## src/rtl/i2s_pkg.sv

```systemverilog
`default_nettype none
// ============================================================================
//  Module      : i2s_pkg
//  Description : Shared types and default constants for the I2S receive-path
//                frame sequencer (controller state encoding, default widths,
//                counter width helper).
//  Revision    : 1.0 - initial release
// ============================================================================
package i2s_pkg;

  // Controller states: stopped, running, finishing the current frame
  typedef enum logic [1:0] {
    IDLE  = 2'd0,
    RUN   = 2'd1,
    DRAIN = 2'd2
  } i2s_state_e;

  localparam int I2S_DATA_WIDTH = 32;
  localparam int I2S_CLK_DIV    = 4;
  localparam int I2S_SLOT_BITS  = 32;

  // Width of a counter holding 0..n-1; never narrower than one bit
  function automatic int i2s_cnt_width(input int n);
    return (n > 1) ? $clog2(n) : 1;
  endfunction

endpackage
`default_nettype wire

```

## src/rtl/i2s_clk_gen.sv

```systemverilog
`default_nettype none
// ============================================================================
//  Module      : i2s_clk_gen
//  Description : Generates the I2S bit clock (sck) and word select (ws) from
//                the system clock. Provides a one-cycle strobe in the clk
//                cycle that follows every sck falling edge (bit_cnt and ws
//                already hold their post-edge values then), and a frame_end
//                flag in the cycle whose closing edge takes ws from 1 to 0.
//                All state is held at zero while run is low.
//  Revision    : 1.0 - initial release
// ============================================================================
module i2s_clk_gen
  import i2s_pkg::*;
#(
  parameter int CLK_DIV   = I2S_CLK_DIV,
  parameter int SLOT_BITS = I2S_SLOT_BITS,
  localparam int BIT_W    = i2s_cnt_width(SLOT_BITS)
) (
  input  logic             clk,
  input  logic             rst_n,
  input  logic             run,
  output logic             sck,
  output logic             ws,
  output logic [BIT_W-1:0] bit_cnt,
  output logic             sck_fall,
  output logic             frame_end
);

  localparam int               c_DIV_W    = i2s_cnt_width(CLK_DIV);
  localparam logic [c_DIV_W-1:0] c_DIV_LAST = c_DIV_W'(CLK_DIV - 1);
  localparam logic [c_DIV_W-1:0] c_DIV_ONE  = c_DIV_W'(1);
  localparam logic [BIT_W-1:0]   c_BIT_LAST = BIT_W'(SLOT_BITS - 1);
  localparam logic [BIT_W-1:0]   c_BIT_ONE  = BIT_W'(1);

  logic [c_DIV_W-1:0] r_div_cnt;
  logic [BIT_W-1:0]   r_bit_cnt;
  logic               r_sck;
  logic               r_ws;
  logic               r_sck_fall;

  logic w_div_tc;
  logic w_fall;
  logic w_bit_wrap;

  assign w_div_tc   = (r_div_cnt == c_DIV_LAST);
  assign w_fall     = run & w_div_tc & r_sck;
  assign w_bit_wrap = (r_bit_cnt == c_BIT_LAST);

  // Divider, sck toggle, bit counter and ws toggle; cleared whenever stopped
  always_ff @(posedge clk) begin
    if (!rst_n || !run) begin
      r_div_cnt  <= '0;
      r_bit_cnt  <= '0;
      r_sck      <= 1'b0;
      r_ws       <= 1'b0;
      r_sck_fall <= 1'b0;
    end else begin
      r_sck_fall <= w_fall;
      if (w_div_tc) begin
        r_div_cnt <= '0;
        r_sck     <= ~r_sck;
      end else begin
        r_div_cnt <= r_div_cnt + c_DIV_ONE;
      end
      if (w_fall) begin
        if (w_bit_wrap) begin
          r_bit_cnt <= '0;
          r_ws      <= ~r_ws;
        end else begin
          r_bit_cnt <= r_bit_cnt + c_BIT_ONE;
        end
      end
    end
  end

  assign sck       = r_sck;
  assign ws        = r_ws;
  assign bit_cnt   = r_bit_cnt;
  assign sck_fall  = r_sck_fall;
  assign frame_end = w_fall & w_bit_wrap & r_ws;

endmodule
`default_nettype wire

```

## src/rtl/i2s_frame_sequencer.sv

```systemverilog
`default_nettype none
// ============================================================================
//  Module      : i2s_frame_sequencer
//  Description : Master-side I2S receive controller. Owns sck/ws timing via
//                i2s_clk_gen, captures left/right words one bit after each
//                slot boundary, and offers stereo pairs on a valid/ready
//                interface with a sticky overrun flag.
//                Optional macro I2S_FRAME_COUNT_EN adds a 16-bit frame_count
//                output counting every pair load.
//  Revision    : 1.0 - initial release
// ============================================================================
module i2s_frame_sequencer
  import i2s_pkg::*;
#(
  parameter int DATA_WIDTH = I2S_DATA_WIDTH,
  parameter int CLK_DIV    = I2S_CLK_DIV,
  parameter int SLOT_BITS  = I2S_SLOT_BITS
) (
  input  logic                  clk,
  input  logic                  rst_n,
  input  logic                  enable,
  output logic                  sck,
  output logic                  ws,
  input  logic [DATA_WIDTH-1:0] data_left_in,
  input  logic [DATA_WIDTH-1:0] data_right_in,
  output logic                  pair_valid,
  input  logic                  pair_ready,
  output logic [DATA_WIDTH-1:0] pair_left,
  output logic [DATA_WIDTH-1:0] pair_right,
  output logic                  overrun,
`ifdef I2S_FRAME_COUNT_EN
  output logic [15:0]           frame_count,
`endif
  input  logic                  clear_overrun
);

  localparam int                 c_BIT_W   = i2s_cnt_width(SLOT_BITS);
  localparam logic [c_BIT_W-1:0] c_BIT_ONE = c_BIT_W'(1);

  i2s_state_e r_state;
  i2s_state_e w_state_nxt;

  logic               w_run;
  logic               w_sck_fall;
  logic               w_frame_end;
  logic               w_ws;
  logic [c_BIT_W-1:0] w_bit_cnt;

  logic                  r_left_seen;
  logic [DATA_WIDTH-1:0] r_hold;
  logic                  r_pair_valid;
  logic [DATA_WIDTH-1:0] r_pair_left;
  logic [DATA_WIDTH-1:0] r_pair_right;
  logic                  r_overrun;

  logic w_cap_left;
  logic w_cap_right;
  logic w_load;
  logic w_xfer;

  assign w_run = (r_state != IDLE);

  i2s_clk_gen #(
    .CLK_DIV   (CLK_DIV),
    .SLOT_BITS (SLOT_BITS)
  ) u_clk_gen (
    .clk       (clk),
    .rst_n     (rst_n),
    .run       (w_run),
    .sck       (sck),
    .ws        (w_ws),
    .bit_cnt   (w_bit_cnt),
    .sck_fall  (w_sck_fall),
    .frame_end (w_frame_end)
  );

  assign ws = w_ws;

  // State register
  always_ff @(posedge clk) begin
    if (!rst_n) r_state <= IDLE;
    else        r_state <= w_state_nxt;
  end

  // Next state: DRAIN keeps the clocks alive until the frame closes, and a
  // re-enable there rejoins RUN without disturbing the running counters
  always_comb begin
    w_state_nxt = r_state;
    case (r_state)
      IDLE:    if (enable) w_state_nxt = RUN;
      RUN:     if (!enable) w_state_nxt = DRAIN;
      DRAIN: begin
        if (enable)           w_state_nxt = RUN;
        else if (w_frame_end) w_state_nxt = IDLE;
      end
      default: w_state_nxt = IDLE;
    endcase
  end

  // One-bit-delayed slot capture: strobe arrives with bit_cnt/ws post-edge
  assign w_cap_left  = w_sck_fall &  w_ws & (w_bit_cnt == c_BIT_ONE);
  assign w_cap_right = w_sck_fall & ~w_ws & (w_bit_cnt == c_BIT_ONE);
  assign w_load      = w_cap_right & r_left_seen;
  assign w_xfer      = r_pair_valid & pair_ready;

  // Left holding register; left_seen is dropped while stopped so a stale
  // left word never pairs with the first right word of a new run
  always_ff @(posedge clk) begin
    if (!rst_n) begin
      r_hold      <= '0;
      r_left_seen <= 1'b0;
    end else if (r_state == IDLE) begin
      r_left_seen <= 1'b0;
    end else if (w_cap_left) begin
      r_hold      <= data_left_in;
      r_left_seen <= 1'b1;
    end else if (w_cap_right) begin
      r_left_seen <= 1'b0;
    end
  end

  // Output pair and valid; a load always wins over a concurrent transfer
  always_ff @(posedge clk) begin
    if (!rst_n) begin
      r_pair_valid <= 1'b0;
      r_pair_left  <= '0;
      r_pair_right <= '0;
    end else if (w_load) begin
      r_pair_valid <= 1'b1;
      r_pair_left  <= r_hold;
      r_pair_right <= data_right_in;
    end else if (w_xfer) begin
      r_pair_valid <= 1'b0;
    end
  end

  // Sticky overrun: set on overwrite of an unaccepted pair, set beats clear
  always_ff @(posedge clk) begin
    if (!rst_n)                                  r_overrun <= 1'b0;
    else if (w_load & r_pair_valid & ~pair_ready) r_overrun <= 1'b1;
    else if (clear_overrun)                      r_overrun <= 1'b0;
  end

  assign pair_valid = r_pair_valid;
  assign pair_left  = r_pair_left;
  assign pair_right = r_pair_right;
  assign overrun    = r_overrun;

`ifdef I2S_FRAME_COUNT_EN
  logic [15:0] r_frame_count;

  // Count every pair load, overwrites included; wraps naturally
  always_ff @(posedge clk) begin
    if (!rst_n)      r_frame_count <= 16'd0;
    else if (w_load) r_frame_count <= r_frame_count + 16'd1;
  end

  assign frame_count = r_frame_count;
`endif

endmodule
`default_nettype wire

```

## config.mk

```make
export PLATFORM = ihp-sg13g2
export DESIGN_NAME = i2s_frame_sequencer
export DESIGN_NICKNAME = d
export VERILOG_FILES = /design/src/rtl/i2s_pkg.sv /design/src/rtl/i2s_clk_gen.sv /design/src/rtl/i2s_frame_sequencer.sv
export SDC_FILE = /design/constraint.sdc
export NUM_CORES = 1
export LEC_CHECK = 0
export BUFFER_PORTS_ARGS = -buffer_cell sg13g2_buf_2
export CAP_MARGIN = 20
export CORE_MARGIN = 25
export CORE_UTILIZATION = 35
export CTS_CLUSTER_SIZE = 8
export DETAILED_ROUTE_END_ITERATION = 12
export GPL_TIMING_DRIVEN = 0
export REMOVE_ABC_BUFFERS = 1
export SETUP_SLACK_MARGIN = 0.5
export SYNTH_ARGS = -nofsm -noshare
export SYNTH_HDL_FRONTEND = slang
export SYNTH_HIERARCHICAL = 1
export SYNTH_SLANG_ARGS = --single-unit
export TNS_END_PERCENT = 1
```

## constraint.sdc

```tcl
create_clock -name clk -period 1.3 [get_ports clk]
set_clock_uncertainty 0.15 [all_clocks]
set_input_delay 0.065 -clock clk [delete_from_list [all_inputs] [get_ports clk]]
set_output_delay 0.065 -clock clk [all_outputs]
set_load 0.02 [all_outputs]
```

# Word level (Yosys, flattened, before mapping)
# Cells that the tools add are included.
# word_totals
elab_cells	64
in_bits	69
output_inout_bits	68
register_bits	111
# op_classes
n_addsub	2
bitwise_logic	17
eq_ne	8
reduce_logical	13
n_mux	12
# op_table
op	n
$and 1x1->1	12
$mux 2	4
$reduce_bool 2->1	4
$mux 1	6
$pmux 2 s3	1
$add 5x1->5 const B	1
$eq 5x1->1 const B	1
$eq 5x5->1 const B	1
$mux 5	1
$not 1->1	5
$eq 2x2->1 const B	2
$ne 2x2->1 const B	2
$reduce_and 2->1	2
$reduce_or 2->1	2
$ne 3x2->1 const B	1
$reduce_and 3->1	1
$add 2x1->2 const B	1
$eq 2x1->1 const B	1
$logic_not 1->1	2
$logic_not 2->1	1
$logic_or 1x1->1	1

# Longest topological paths before layout
# Gate-level depths: netlist of the first run.
# depth
depth_word	8
mapped_depth	7
depth_no_buf	6

# Cells and area by module
# The synthesis of the first run kept the hierarchy.
# by_module_without_submodules
mod	seq_area_each_um2	instances	area_each_um2	cells_each
i2s_frame_sequencer	4947.9	1	7818.2	421
i2s_clk_gen	489.9	1	840.1	45

# Worst setup path before layout of the first run
# No wires, ideal clock.
# synth_path
path_type	register -> register
start	reg u_clk_gen.r_bit_cnt[1], in the netlist u_clk_gen/bit_cnt[1]
end	reg r_pair_left[10], in the netlist pair_left[10]
setup_time_ns	0.128
synth_period_minus_slack_ns	1.147
path_buffers	3
t_required_ns	1.022
path_stages_with_launch	7
slack_ns	0.153
arrival_ns	0.869
path_cell_list	dfrbpq_1 or2_1 or4_1 buf_2 buf_4 buf_4 o21ai_1
# synth_via
elab_chain_cells	3
# synth_rtl
item	line_no	text
start: declaration	i2s_clk_gen.sv:36	logic [BIT_W-1:0] r_bit_cnt;
start signal: assignment	i2s_clk_gen.sv:70	r_bit_cnt <= r_bit_cnt + c_BIT_ONE;
$eq 5x1->1	i2s_frame_sequencer.sv:102	assign w_cap_right = w_sck_fall & ~w_ws & (w_bit_cnt == c_BIT_ONE);
$and 1x1->1	i2s_frame_sequencer.sv:102	
$and 1x1->1	i2s_frame_sequencer.sv:103	assign w_load = w_cap_right & r_left_seen;
end signal: assignment	i2s_frame_sequencer.sv:130	r_pair_left <= r_hold;
end: declaration	i2s_frame_sequencer.sv:52	logic [DATA_WIDTH-1:0] r_pair_left;
# Every way passes these cells.
# A chain may end at the register's enable or synchronous reset.

# Worst setup path in the final report of the first run
# layout_path
start	reg u_clk_gen.r_ws, in the netlist u_clk_gen/ws
end	reg r_pair_right[0], in the netlist pair_right[0]
# layout_via
elab_chain_cells	4
# layout_rtl
item	line_no	text
start: declaration	i2s_clk_gen.sv:38	logic r_ws;
start signal: assignment	i2s_clk_gen.sv:68	r_ws <= ~r_ws;
$not 1->1	i2s_frame_sequencer.sv:102	
$and 1x1->1 (2 in series)	i2s_frame_sequencer.sv:102	
$and 1x1->1	i2s_frame_sequencer.sv:103	
end signal: assignment	i2s_frame_sequencer.sv:131	r_pair_right <= data_right_in;
end: declaration	i2s_frame_sequencer.sv:53	logic [DATA_WIDTH-1:0] r_pair_right;
# Every way passes these cells.

==> metrics.log, run 1 <==
[metrics] std cell rows: 41
[metrics] fin area: 14,800 um^2
[metrics] cell chosen for the clock root: sg13g2_buf_8
[metrics] min-delay src: rst_n
[metrics] Starting DRT DRC Count: approximately 270
[metrics] pin count of the biggest net entering global routing: 17
[metrics] Antenna Nets Post-Route: 0
[metrics] number of warning messages in the yosys log: 4
[metrics] DR WL Metal3: 8680 um
[metrics] maximum buffer depth of the clock tree: 2
[metrics] Final GP Congestion: around 0.56
[metrics] count of cells along the worst register-to-register path: 8
[metrics] detailed-route vias per instance: 5.23
[metrics] Endpoint, Worst Hold: pair_left[21]$_SDFFE_PN0P_
[metrics] arrival time reported for the critical path endpoint: 1.34 ns
[metrics] total of endpoints with negative setup slack in the final report: 10
[metrics] most common cell after layout, fill and taps aside: sg13g2_tiehi
[metrics] final-report hold violation count: 0
[metrics] Final HPWL DP: roughly 15,000 um
[metrics] Power per Cell Area: between 500 and 600 nW/um^2
[metrics] commonest cells after routing, fill and taps aside: 111 x sg13g2_tiehi, 101 x sg13g2_o21ai_1, 98 x sg13g2_nand3_1
[metrics] register bit total from synthesis: approximately 110
[metrics] Avg Inst Size Synth: roughly 19 um^2
[metrics] Placed Area: 10,700 um^2
[metrics] filler instances: roughly 1,100
[metrics] maximum single-stage delay on the critical path: between 0.2 and 0.25 ns
[metrics] chip width: just over 200 um
[metrics] cells along the critical path: nand2b_1 -> or4_1 -> buf_8 -> buf_16 -> buf_16 -> buf_16 -> buf_16 -> o21ai_1
[metrics] overflow left after global routing: 0
[metrics] failing checks: fanout limit, setup timing
[metrics] Critical-path top delay cell: sg13g2_or4_1
[metrics] Slew Limit Headroom: about nine tenths
[metrics] area of the mapped netlist: around 8700 um^2
[metrics] drt first pass iters: 4
[metrics] reg-to-reg endpoint: pair_right[0]$_SDFFE_PN0P_
[metrics] max-fanout violation count: 1
[metrics] count of inserted antenna diode cells: 0
[metrics] cell leakage power: 761 nW
[metrics] post-route worst setup slack: -0.0334 ns
[metrics] number of port buffers: about 140
[metrics] worst min-delay path category: in2reg
[metrics] per-cell routed wire length: approximately 26 um
[metrics] Tapcell Cnt: 0
[metrics] share of post-route cells with drive strength above 1: between 30% and 40%
[metrics] result of the run: finished, violations left
[metrics] top fanout value on the critical path: 8
[metrics] Synth area leaders: sg13g2_dfrbpq_1 63%, sg13g2_o21ai_1 11%, sg13g2_nand3_1 10%
[metrics] Routed Wire Length: approximately 22,000 um
[metrics] instance count of the mapped netlist: about 470
[metrics] Final Total Pwr: a little under 8 mW
[metrics] sequential element share of the synthesized area: 62.8%
[metrics] final number of max-transition violations: 0
[metrics] CTS Buf Count: 17
[metrics] nets: between 900 and 1,000
[metrics] initial antenna violation count: 0
[metrics] worst-case setup slack after placement: -0.434 ns
[metrics] most used cell, CP: sg13g2_buf_16
[metrics] number of global-route vias before repair: 4,576
[metrics] VDD IR-drop max: slightly below 10 mV
[metrics] Starting Density: between 30% and 40%
[metrics] Cell variety after synth: 25
[metrics] final routed DRC violation total: 0
[metrics] kind of launch point of the worst setup path: register
[metrics] startpoint of the lowest-slack register-to-register path: u_clk_gen/ws$_SDFFE_PP0P_
[metrics] peak clock frequency supported by timing: 750 MHz
[metrics] first-pass GRT wire length: 32,100 um
[metrics] height of the die: 207 um
[metrics] htree depth: 4
[metrics] global-route usage over all layers: roughly 6.7%
[metrics] P&R area growth vs syn: 70.8%
[metrics] worst skew pair latency: roughly 0.3 ns
[metrics] time the worst path needs with I/O delays and setup: 1.33 ns
[metrics] total number of vias: ~4,400
[metrics] number of cells on the worst hold path: 5
[metrics] post-route fraction of the period consumed by the critical path: 103%
[metrics] TritonCTS clock tree: built
[metrics] Required @ worst endpoint: 1.31 ns
[metrics] Reg2Reg Setup Slack: -0.03 ns
[metrics] top-level I/O count: between 100 and 150
[metrics] floorplan die area: roughly 43,000 um^2
[metrics] setup repair after global routing missed its margin: yes
[metrics] detailed-routed wire length on Metal4: approximately 250 um
[metrics] Yosys top cell area share: between 60 and 70%
[metrics] slew of the pin with the lowest slew margin: just under 0.3 ns
[metrics] core box area: ~24,000 um^2
[metrics] clock tree sinks: between 100 and 150
[metrics] max-cap violation count: 0
[metrics] cell accounting for the most synthesized area: sg13g2_dfrbpq_1
[metrics] kind of capture point of the worst setup path: register
[metrics] wire length on Metal2: between 10,000 and 15,000 um
[metrics] Critical Setup Path Class: reg2reg
[metrics] clk slew on worst S/H paths: about 0.03 ns
-- layout make-up --
cell class              count  area [um^2]  area share, %
tie cells                 111          806           5.45
multi-input cells         310         2800           19.0
inverters                   3         16.3          0.110
flip-flops and latches    111         5540           37.5
clock inverters             1         5.44         0.0368
clock buffers              17          749           5.07
repair buffers            296         4860           32.9
-- worst max-delay path by stage --
stage	startpoint	endpoint	slack [ns]	depth (start not counted)
after floorplan	u_clk_gen/bit_cnt[1]$_SDFFE_PP0P_	r_hold[0]$_SDFFE_PN0P_	-2.32	4
after global placement	u_clk_gen/bit_cnt[1]$_SDFFE_PP0P_	r_hold[28]$_SDFFE_PN0P_	-3.97	4
after detailed placement	u_clk_gen/bit_cnt[1]$_SDFFE_PP0P_	overrun$_SDFFE_PN0P_	-0.43	7
after CTS	u_clk_gen/bit_cnt[3]$_SDFFE_PP0P_	overrun$_SDFFE_PN0P_	-0.02	8
after global routing	u_clk_gen/bit_cnt[4]$_SDFFE_PP0P_	r_hold[8]$_SDFFE_PN0P_	-0.11	8
final	u_clk_gen/ws$_SDFFE_PP0P_	pair_right[0]$_SDFFE_PN0P_	-0.03	8
-- cells by family (layout without fill, tap and decap cells) --
kind of cell | after synthesis | after routing | share of synthesized area (%)
flip-flops | 111 | 111 | 62.8
buffers and inverters | 43 | 317 | 5.26
AO/OA/AOI/OAI | 107 | 107 | 11.2
XOR/XNOR | 4 | 4 | 0.671
AND/OR/NAND/NOR | 197 | 197 | 19.5
multiplexers | 2 | 2 | 0.419
other | 2 | 111 | 0.168
-- repair_timing --
item                                   CTS  global route
setup endpoints to repair              178           178
endpoints found under the hold margin   68             0
cloned                                   0             0
hold buffers                            67             0
setup buffers                           10            17
pin swaps                               72            21
gates resized for setup                180            61
-- power breakdown --
part / switching, mW / total [mW] / internal (mW)
registers: 0.00443 / 4.64 / 4.64
clock network: 0.963 / 2.81 / 1.85
logic: 0.151 / 0.336 / 0.185
-- cells in the mapped netlist (all sizes together) --
master	n
a21oi	6
and2	1
and3	2
buf	40
dfrbpq	111
inv	3
mux2	2
nand2	70
nand2b	3
nand3	98
nand4	3
nor2	7
nor3	5
nor4	1
o21ai	101
or2	3
or3	3
or4	1
tiehi	2
xnor2	1
xor2	3
-- per-layer routing --
metal   GRT usage [%]  part of all wire (%)
Metal4              0                   1.1
Metal3           9.83                    39
Metal2           17.7                    60
Metal5              0                     0
-- state kept, by name (all words and copies together), names as in the netlist --
| name | count |
|---|---|
| pair_left | 32 |
| u_clk_gen/bit_cnt | 5 |
| r_hold | 32 |
| pair_right | 32 |
| r_state | 2 |
| overrun | 1 |
| u_clk_gen/sck_fall | 1 |
| u_clk_gen/ws | 1 |
| pair_valid | 1 |
| r_left_seen | 1 |
| u_clk_gen/sck | 1 |
| u_clk_gen/r_div_cnt | 2 |
-- through the flow --
step	setup TNS (ns)	util, %	hold WS, ns	instances
4_1_cts	-0.155	58.2	0.0762	832
5_1_grt	-3.49	61.0	0.120	849
3_3_place_gp	-239.69	42.2	0.0455	671
3_5_place_dp	-21.23	44.2	0.0497	737
2_1_floorplan	-135.65	-	-0.0263	535
6_report	-0.108	61.0	0.100	849
-- worst max-delay path, delay by kind of cell (launching register included) --
family                 cells  cell delay (ns)
buffers and inverters      5             0.39
AO/OA/AOI/OAI              1             0.11
flip-flops                 1             0.21
AND/OR/NAND/NOR            2             0.32
(Power assumes the default switching activity.)
==> run 2, diff against run 1 <==
--- a/config.mk
+++ b/config.mk
@@ -11,7 +11,7 @@
 export CORE_UTILIZATION = 35
 export CTS_CLUSTER_SIZE = 8
 export DETAILED_ROUTE_END_ITERATION = 12
-export GPL_TIMING_DRIVEN = 0
+export HOLD_SLACK_MARGIN = 0.06
 export REMOVE_ABC_BUFFERS = 1
 export SETUP_SLACK_MARGIN = 0.5
 export SYNTH_ARGS = -nofsm -noshare
==> metrics.log, run 2 (synthesized netlist as in run 1, its figures left out) <==
[metrics] TritonCTS clock tree: built
[metrics] number of port buffers: 136
[metrics] clock tree sinks: 111
[metrics] Routed Wire Length: between 20,000 and 25,000 um
[metrics] Power per Cell Area: 529 nW/um^2
[metrics] cell leakage power: between 700 and 800 nW
[metrics] Slew Limit Headroom: between 80% and 90%
[metrics] commonest cells after routing, fill and taps aside: 111 x sg13g2_tiehi, 101 x sg13g2_o21ai_1, 98 x sg13g2_nand3_1
[metrics] first-pass GRT wire length: about 30,000 um
[metrics] most common cell after layout, fill and taps aside: sg13g2_tiehi
[metrics] Final Total Pwr: 7.80 mW
[metrics] Antenna Nets Post-Route: 0
[metrics] core box area: around 24,000 um^2
[metrics] final-report hold violation count: 0
[metrics] htree depth: 4
[metrics] setup TNS: 0 ns
[metrics] top fanout value on the critical path: 8
[metrics] Final HPWL DP: roughly 15,000 um
[metrics] Required @ worst endpoint: 1.32 ns
[metrics] global-route usage over all layers: ~6.2%
[metrics] VDD IR-drop max: 5.74 mV
[metrics] Critical Setup Path Class: in2reg
[metrics] max-fanout violation count: 1
[metrics] cell chosen for the clock root: sg13g2_buf_8
[metrics] top-level I/O count: ~140
[metrics] pin count of the biggest net entering global routing: 17
[metrics] per-cell routed wire length: approximately 26 um
[metrics] final number of max-transition violations: 0
[metrics] worst skew pair latency: roughly 0.30 ns
[metrics] final routed DRC violation total: 0
[metrics] count of inserted antenna diode cells: 0
[metrics] kind of capture point of the worst setup path: register
[metrics] worst min-delay path category: in2reg
[metrics] count of cells along the worst register-to-register path: 6
[metrics] Reg2Reg Setup Slack: approximately 0.030 ns
[metrics] peak clock frequency supported by timing: roughly 780 MHz
[metrics] Tapcell Cnt: 0
[metrics] Final GP Congestion: 0.568
[metrics] drt first pass iters: 5
[metrics] arrival time reported for the critical path endpoint: ~1.3 ns
[metrics] fin area: 14,700 um^2
[metrics] Starting Density: 35.7%
[metrics] slew of the pin with the lowest slew margin: ~0.26 ns
[metrics] time the worst path needs with I/O delays and setup: between 1 and 1.5 ns
[metrics] Placed Area: roughly 11,000 um^2
[metrics] floorplan die area: 43,000 um^2
[metrics] total number of vias: 4,517
[metrics] detailed-route vias per instance: between 5 and 6
[metrics] clk slew on worst S/H paths: around 0.03 ns
[metrics] CTS Buf Count: 17
[metrics] post-route fraction of the period consumed by the critical path: between 90% and 100%
[metrics] number of cells on the worst hold path: 5
[metrics] Endpoint, Worst Hold: r_hold[18]$_SDFFE_PN0P_
[metrics] Starting DRT DRC Count: ~240
[metrics] initial antenna violation count: 0
[metrics] maximum buffer depth of the clock tree: 2
[metrics] chip width: 207 um
[metrics] share of post-route cells with drive strength above 1: between 30% and 40%
[metrics] P&R area growth vs syn: 70.3%
[metrics] number of global-route vias before repair: about 4,500
[metrics] startpoint of the lowest-slack register-to-register path: u_clk_gen/bit_cnt[2]$_SDFFE_PP0P_
[metrics] overflow left after global routing: 0
[metrics] reg-to-reg endpoint: pair_right[11]$_SDFFE_PN0P_
[metrics] failing checks: fanout limit
[metrics] std cell rows: 41
[metrics] tightest hold margin: between 0.04 and 0.05 ns
[metrics] kind of launch point of the worst setup path: primary input
[metrics] setup repair after global routing missed its margin: yes
[metrics] max-cap violation count: 0
[metrics] height of the die: 207 um
[metrics] nets: just over 900
[metrics] worst-case setup slack after placement: -0.0109 ns
[metrics] total of endpoints with negative setup slack in the final report: 0
[metrics] result of the run: finished, violations left
[metrics] min-delay src: rst_n
[metrics] post-route worst setup slack: just under 0.02 ns
## run 2: cell types whose count changed in the layout (fill, tap and decap cells not counted), moves of 4 or more
cell / delta
sg13g2_nor2_1: -4
sg13g2_buf_1: -19
sg13g2_nor2_2: +4
sg13g2_dfrbpq_1: -6
sg13g2_buf_2: +10
sg13g2_buf_16: -7
sg13g2_dfrbpq_2: +6
sg13g2_buf_8: +13
## run 2: critical path, cell delays in order
cell and delay [ns]:
sg13g2_buf_2 0.10, sg13g2_dlygate4sd3_1 0.51, sg13g2_buf_8 0.14, sg13g2_buf_4 0.11, sg13g2_buf_1 0.15, sg13g2_nand2_1 0.10, sg13g2_o21ai_1 0.12
## run 2: where the power goes
group	internal, mW	total, mW	switching [mW]
Clock	1.85	2.81	0.959
Sequential	4.64	4.64	0.00344
Combinational	0.200	0.355	0.154
## run 2: how the worst max path moves through the flow
stage / cells after the start / startpoint / slack (ns) / end
2_1_floorplan: 4 / u_clk_gen/bit_cnt[1]$_SDFFE_PP0P_ / -2.32 / r_hold[0]$_SDFFE_PN0P_
3_3_place_gp: 7 / u_clk_gen/bit_cnt[1]$_SDFFE_PP0P_ / 0.02 / r_hold[31]$_SDFFE_PN0P_
5_1_grt: 7 / u_clk_gen/bit_cnt[4]$_SDFFE_PP0P_ / -0.05 / r_hold[21]$_SDFFE_PN0P_
3_5_place_dp: 6 / u_clk_gen/bit_cnt[1]$_SDFFE_PP0P_ / -0.01 / r_hold[7]$_SDFFE_PN0P_
4_1_cts: 6 / u_clk_gen/bit_cnt[3]$_SDFFE_PP0P_ / 0.05 / pair_right[13]$_SDFFE_PN0P_
6_report: 7 / rst_n / 0.02 / pair_right[12]$_SDFFE_PN0P_
## run 2: area by class of cell
type	instances	area (um^2)
Clock buffer	17	749
Clock inverter	1	5.44
Fill cell	1152	9510
Inverter	3	16.3
Multi-Input combinational cell	310	2810
Sequential cell	111	5560
Tie cell	111	806
Timing Repair Buffer	293	4810
## run 2: metal layers
metal   GRT usage [%]  share of wire, %  routed length [um]
Metal5              0             0.050                  11
Metal3           9.50                40                8890
Metal2           16.2                58               12900
Metal4              0               1.9                 414
## run 2: stage by stage
| stage | instances | util (%) |
|---|---|---|
| final | 846 | 60.8 |
| after global routing | 846 | 60.8 |
| after CTS | 845 | 54.6 |
| after detailed placement | 755 | 45.5 |
| after global placement | 755 | 45.5 |
| after floorplan | 535 | - |
## run 2: repair_timing
action / CTS / global route
hold endpoints to repair: 70 / 8
pin swaps: 14 / 44
endpoints found under the setup margin: 178 / 178
resized for setup: 35 / 183
hold buffers: 68 / 1
setup buffers: 4 / 0
gates cloned: 0 / 0
==> run 3, diff against run 2 <==
--- a/config.mk
+++ b/config.mk
@@ -5,7 +5,7 @@
 export SDC_FILE = /design/constraint.sdc
 export NUM_CORES = 1
 export LEC_CHECK = 0
-export BUFFER_PORTS_ARGS = -buffer_cell sg13g2_buf_2
+export BUFFER_PORTS_ARGS = -buffer_cell sg13g2_buf_1
 export CAP_MARGIN = 20
 export CORE_MARGIN = 25
 export CORE_UTILIZATION = 35
==> metrics.log, run 3 (synthesized netlist as in run 1, its figures left out) <==
[metrics] result of the run: finished, violations left
[metrics] failing checks: fanout limit
[metrics] net switching component of the power: roughly 1.1 mW
[metrics] setup TNS: 0 ns
[metrics] cell chosen for the clock root: sg13g2_buf_8
[metrics] Routed Wire Length: roughly 19,000 um
[metrics] top-level I/O count: roughly 140
[metrics] peak clock frequency supported by timing: 789 MHz
[metrics] worst skew pair latency: 0.30 ns
[metrics] detailed-route vias per instance: 5.07
[metrics] Final HPWL DP: around 15,000 um
[metrics] floorplan die area: 43,000 um^2
[metrics] chip width: about 210 um
[metrics] overflow left after global routing: 0
[metrics] number of port buffers: ~140
[metrics] Tapcell Cnt: 0
[metrics] P&R area growth vs syn: 49.9%
[metrics] pin count of the biggest net entering global routing: 17
[metrics] Final GP Congestion: about 0.56
[metrics] Final Total Pwr: roughly 7.7 mW
[metrics] core box area: 24,300 um^2
[metrics] Critical Setup Path Class: reg2reg
[metrics] time the worst path needs with I/O delays and setup: roughly 1.3 ns
[metrics] Multi-input gate area: between 2000 and 3000 um^2
[metrics] combinational power share: about 4.0%
[metrics] design internal power: 6.64 mW
[metrics] std cell rows: 41
[metrics] CTS Buf Count: 17
[metrics] nets: 914
[metrics] VDD IR-drop max: between 15 and 20 mV
[metrics] clock tree sinks: 111
[metrics] most common cell after layout, fill and taps aside: sg13g2_buf_1
[metrics] commonest cells after routing, fill and taps aside: 175 x sg13g2_buf_1, 111 x sg13g2_tiehi, 108 x sg13g2_dfrbpq_1
[metrics] relative contribution of sequential cells to total power: about three fifths
[metrics] TritonCTS clock tree: built
[metrics] max-fanout violation count: 1
[metrics] final routed DRC violation total: 0
[metrics] combined flip-flop and latch cell area: 5440 um^2
[metrics] Power per Cell Area: between 500 and 600 nW/um^2
[metrics] kind of launch point of the worst setup path: register
[metrics] drt first pass iters: 4
[metrics] fin area: 13,000 um^2
[metrics] worst min-delay path category: in2reg
[metrics] kind of capture point of the worst setup path: register
[metrics] cell leakage power: roughly 800 nW
[metrics] share of post-route cells with drive strength above 1: roughly 8.4%
[metrics] switching share of power: 14.1%
[metrics] Slew Limit Headroom: roughly nine tenths
[metrics] number of global-route vias before repair: around 4,500
[metrics] Antenna Nets Post-Route: 0
[metrics] Placed Area: roughly 11,000 um^2
[metrics] height of the die: between 200 and 250 um
[metrics] clk slew on worst S/H paths: 0.03 ns
[metrics] slew of the pin with the lowest slew margin: roughly 0.25 ns
[metrics] global-route usage over all layers: under 10%
[metrics] per-cell routed wire length: about 23 um
[metrics] final number of max-transition violations: 0
[metrics] Required @ worst endpoint: between 1 and 1.5 ns
[metrics] max-cap violation count: 0
[metrics] htree depth: 4
[metrics] first-pass GRT wire length: between 20,000 and 30,000 um
[metrics] filler instances: ~1,300
[metrics] total number of vias: between 4,000 and 5,000
[metrics] share of total power in the clock network: 36.1%
[metrics] Starting Density: 35.7%
[metrics] number of hold buffers added after CTS: 68
[metrics] Reg2Reg Setup Slack: 0.03 ns
[metrics] initial antenna violation count: 0
[metrics] setup repair after global routing missed its margin: yes
[metrics] post-route fraction of the period consumed by the critical path: a little over nine tenths
[metrics] count of inserted antenna diode cells: 0
[metrics] top fanout value on the critical path: 8
[metrics] maximum buffer depth of the clock tree: 2
[metrics] arrival time reported for the critical path endpoint: 1.28 ns
[metrics] Starting DRT DRC Count: ~170
[metrics] total of endpoints with negative setup slack in the final report: 0
[metrics] final-report hold violation count: 0
run 3: worst max-delay path: stages (launching register included):
cell	delay, ns
sg13g2_dfrbpq_1	0.17
sg13g2_or2_1	0.13
sg13g2_or4_1	0.24
sg13g2_buf_2	0.09
sg13g2_buf_8	0.09
sg13g2_buf_16	0.08
sg13g2_buf_8	0.08
sg13g2_o21ai_1	0.10
run 3: cell type report:
| class | instances | share of cell area (%) |
|---|---|---|
| Sequential cell | 111 | 42.0 |
| Timing Repair Buffer | 291 | 24.6 |
| Multi-Input combinational cell | 310 | 21.3 |
| Tie cell | 111 | 6.21 |
| Clock buffer | 17 | 5.78 |
| Inverter | 3 | 0.126 |
| Clock inverter | 1 | 0.0420 |
run 3: power groups by stage:
stage / Combinational (mW) / Clock [mW] / Sequential, mW
CTS: 0.303 / 2.87 / 4.63
finish: 0.310 / 2.79 / 4.63
floorplan: 0.0527 / 0 / 4.67
global placement: 0.172 / 0 / 4.67
global route: 0.343 / 2.97 / 4.63
detailed placement: 0.176 / 0 / 4.67
run 3: routing by layer:
layer   track usage (%)  share of wire (%)  up-vias  wire length, um
Metal1                -                  -     2349                -
Metal3             9.27                 43       48             8200
Metal4                0               0.92        0              176
Metal5                0                  0        -                0
Metal2             15.4                 56     1883            10800
run 3: repair_timing:
item	CTS	global route
endpoints found under the hold margin	77	9
setup endpoints to repair	178	178
setup buffers	2	0
gates resized for setup	18	24
pin swaps	9	49
run 3: metrics by stage:
step | hold WS (ns) | utilization (%) | worst slack, ns | cells
after global placement | 0.0560 | 44.6 | 0.0316 | 754
after detailed placement | 0.0638 | 44.6 | -0.0761 | 756
final | 0.00808 | 53.5 | 0.0328 | 844
after CTS | -0.000928 | 52.8 | 0.0342 | 844
after floorplan | -0.0263 | - | -2.32 | 535
after global routing | 0.0159 | 53.5 | -0.0392 | 844
run 3: final timing paths:
check                                                   to  depth (start not counted)                               from
worst max-delay path            pair_right[1]$_SDFFE_PN0P_                          7  u_clk_gen/bit_cnt[2]$_SDFFE_PP0P_
worst min-delay path             pair_left[3]$_SDFFE_PN0P_                          5                              rst_n
worst max register to register  pair_right[1]$_SDFFE_PN0P_                          7  u_clk_gen/bit_cnt[2]$_SDFFE_PP0P_
worst min register to register   pair_left[0]$_SDFFE_PN0P_                          2          pair_left[0]$_SDFFE_PN0P_
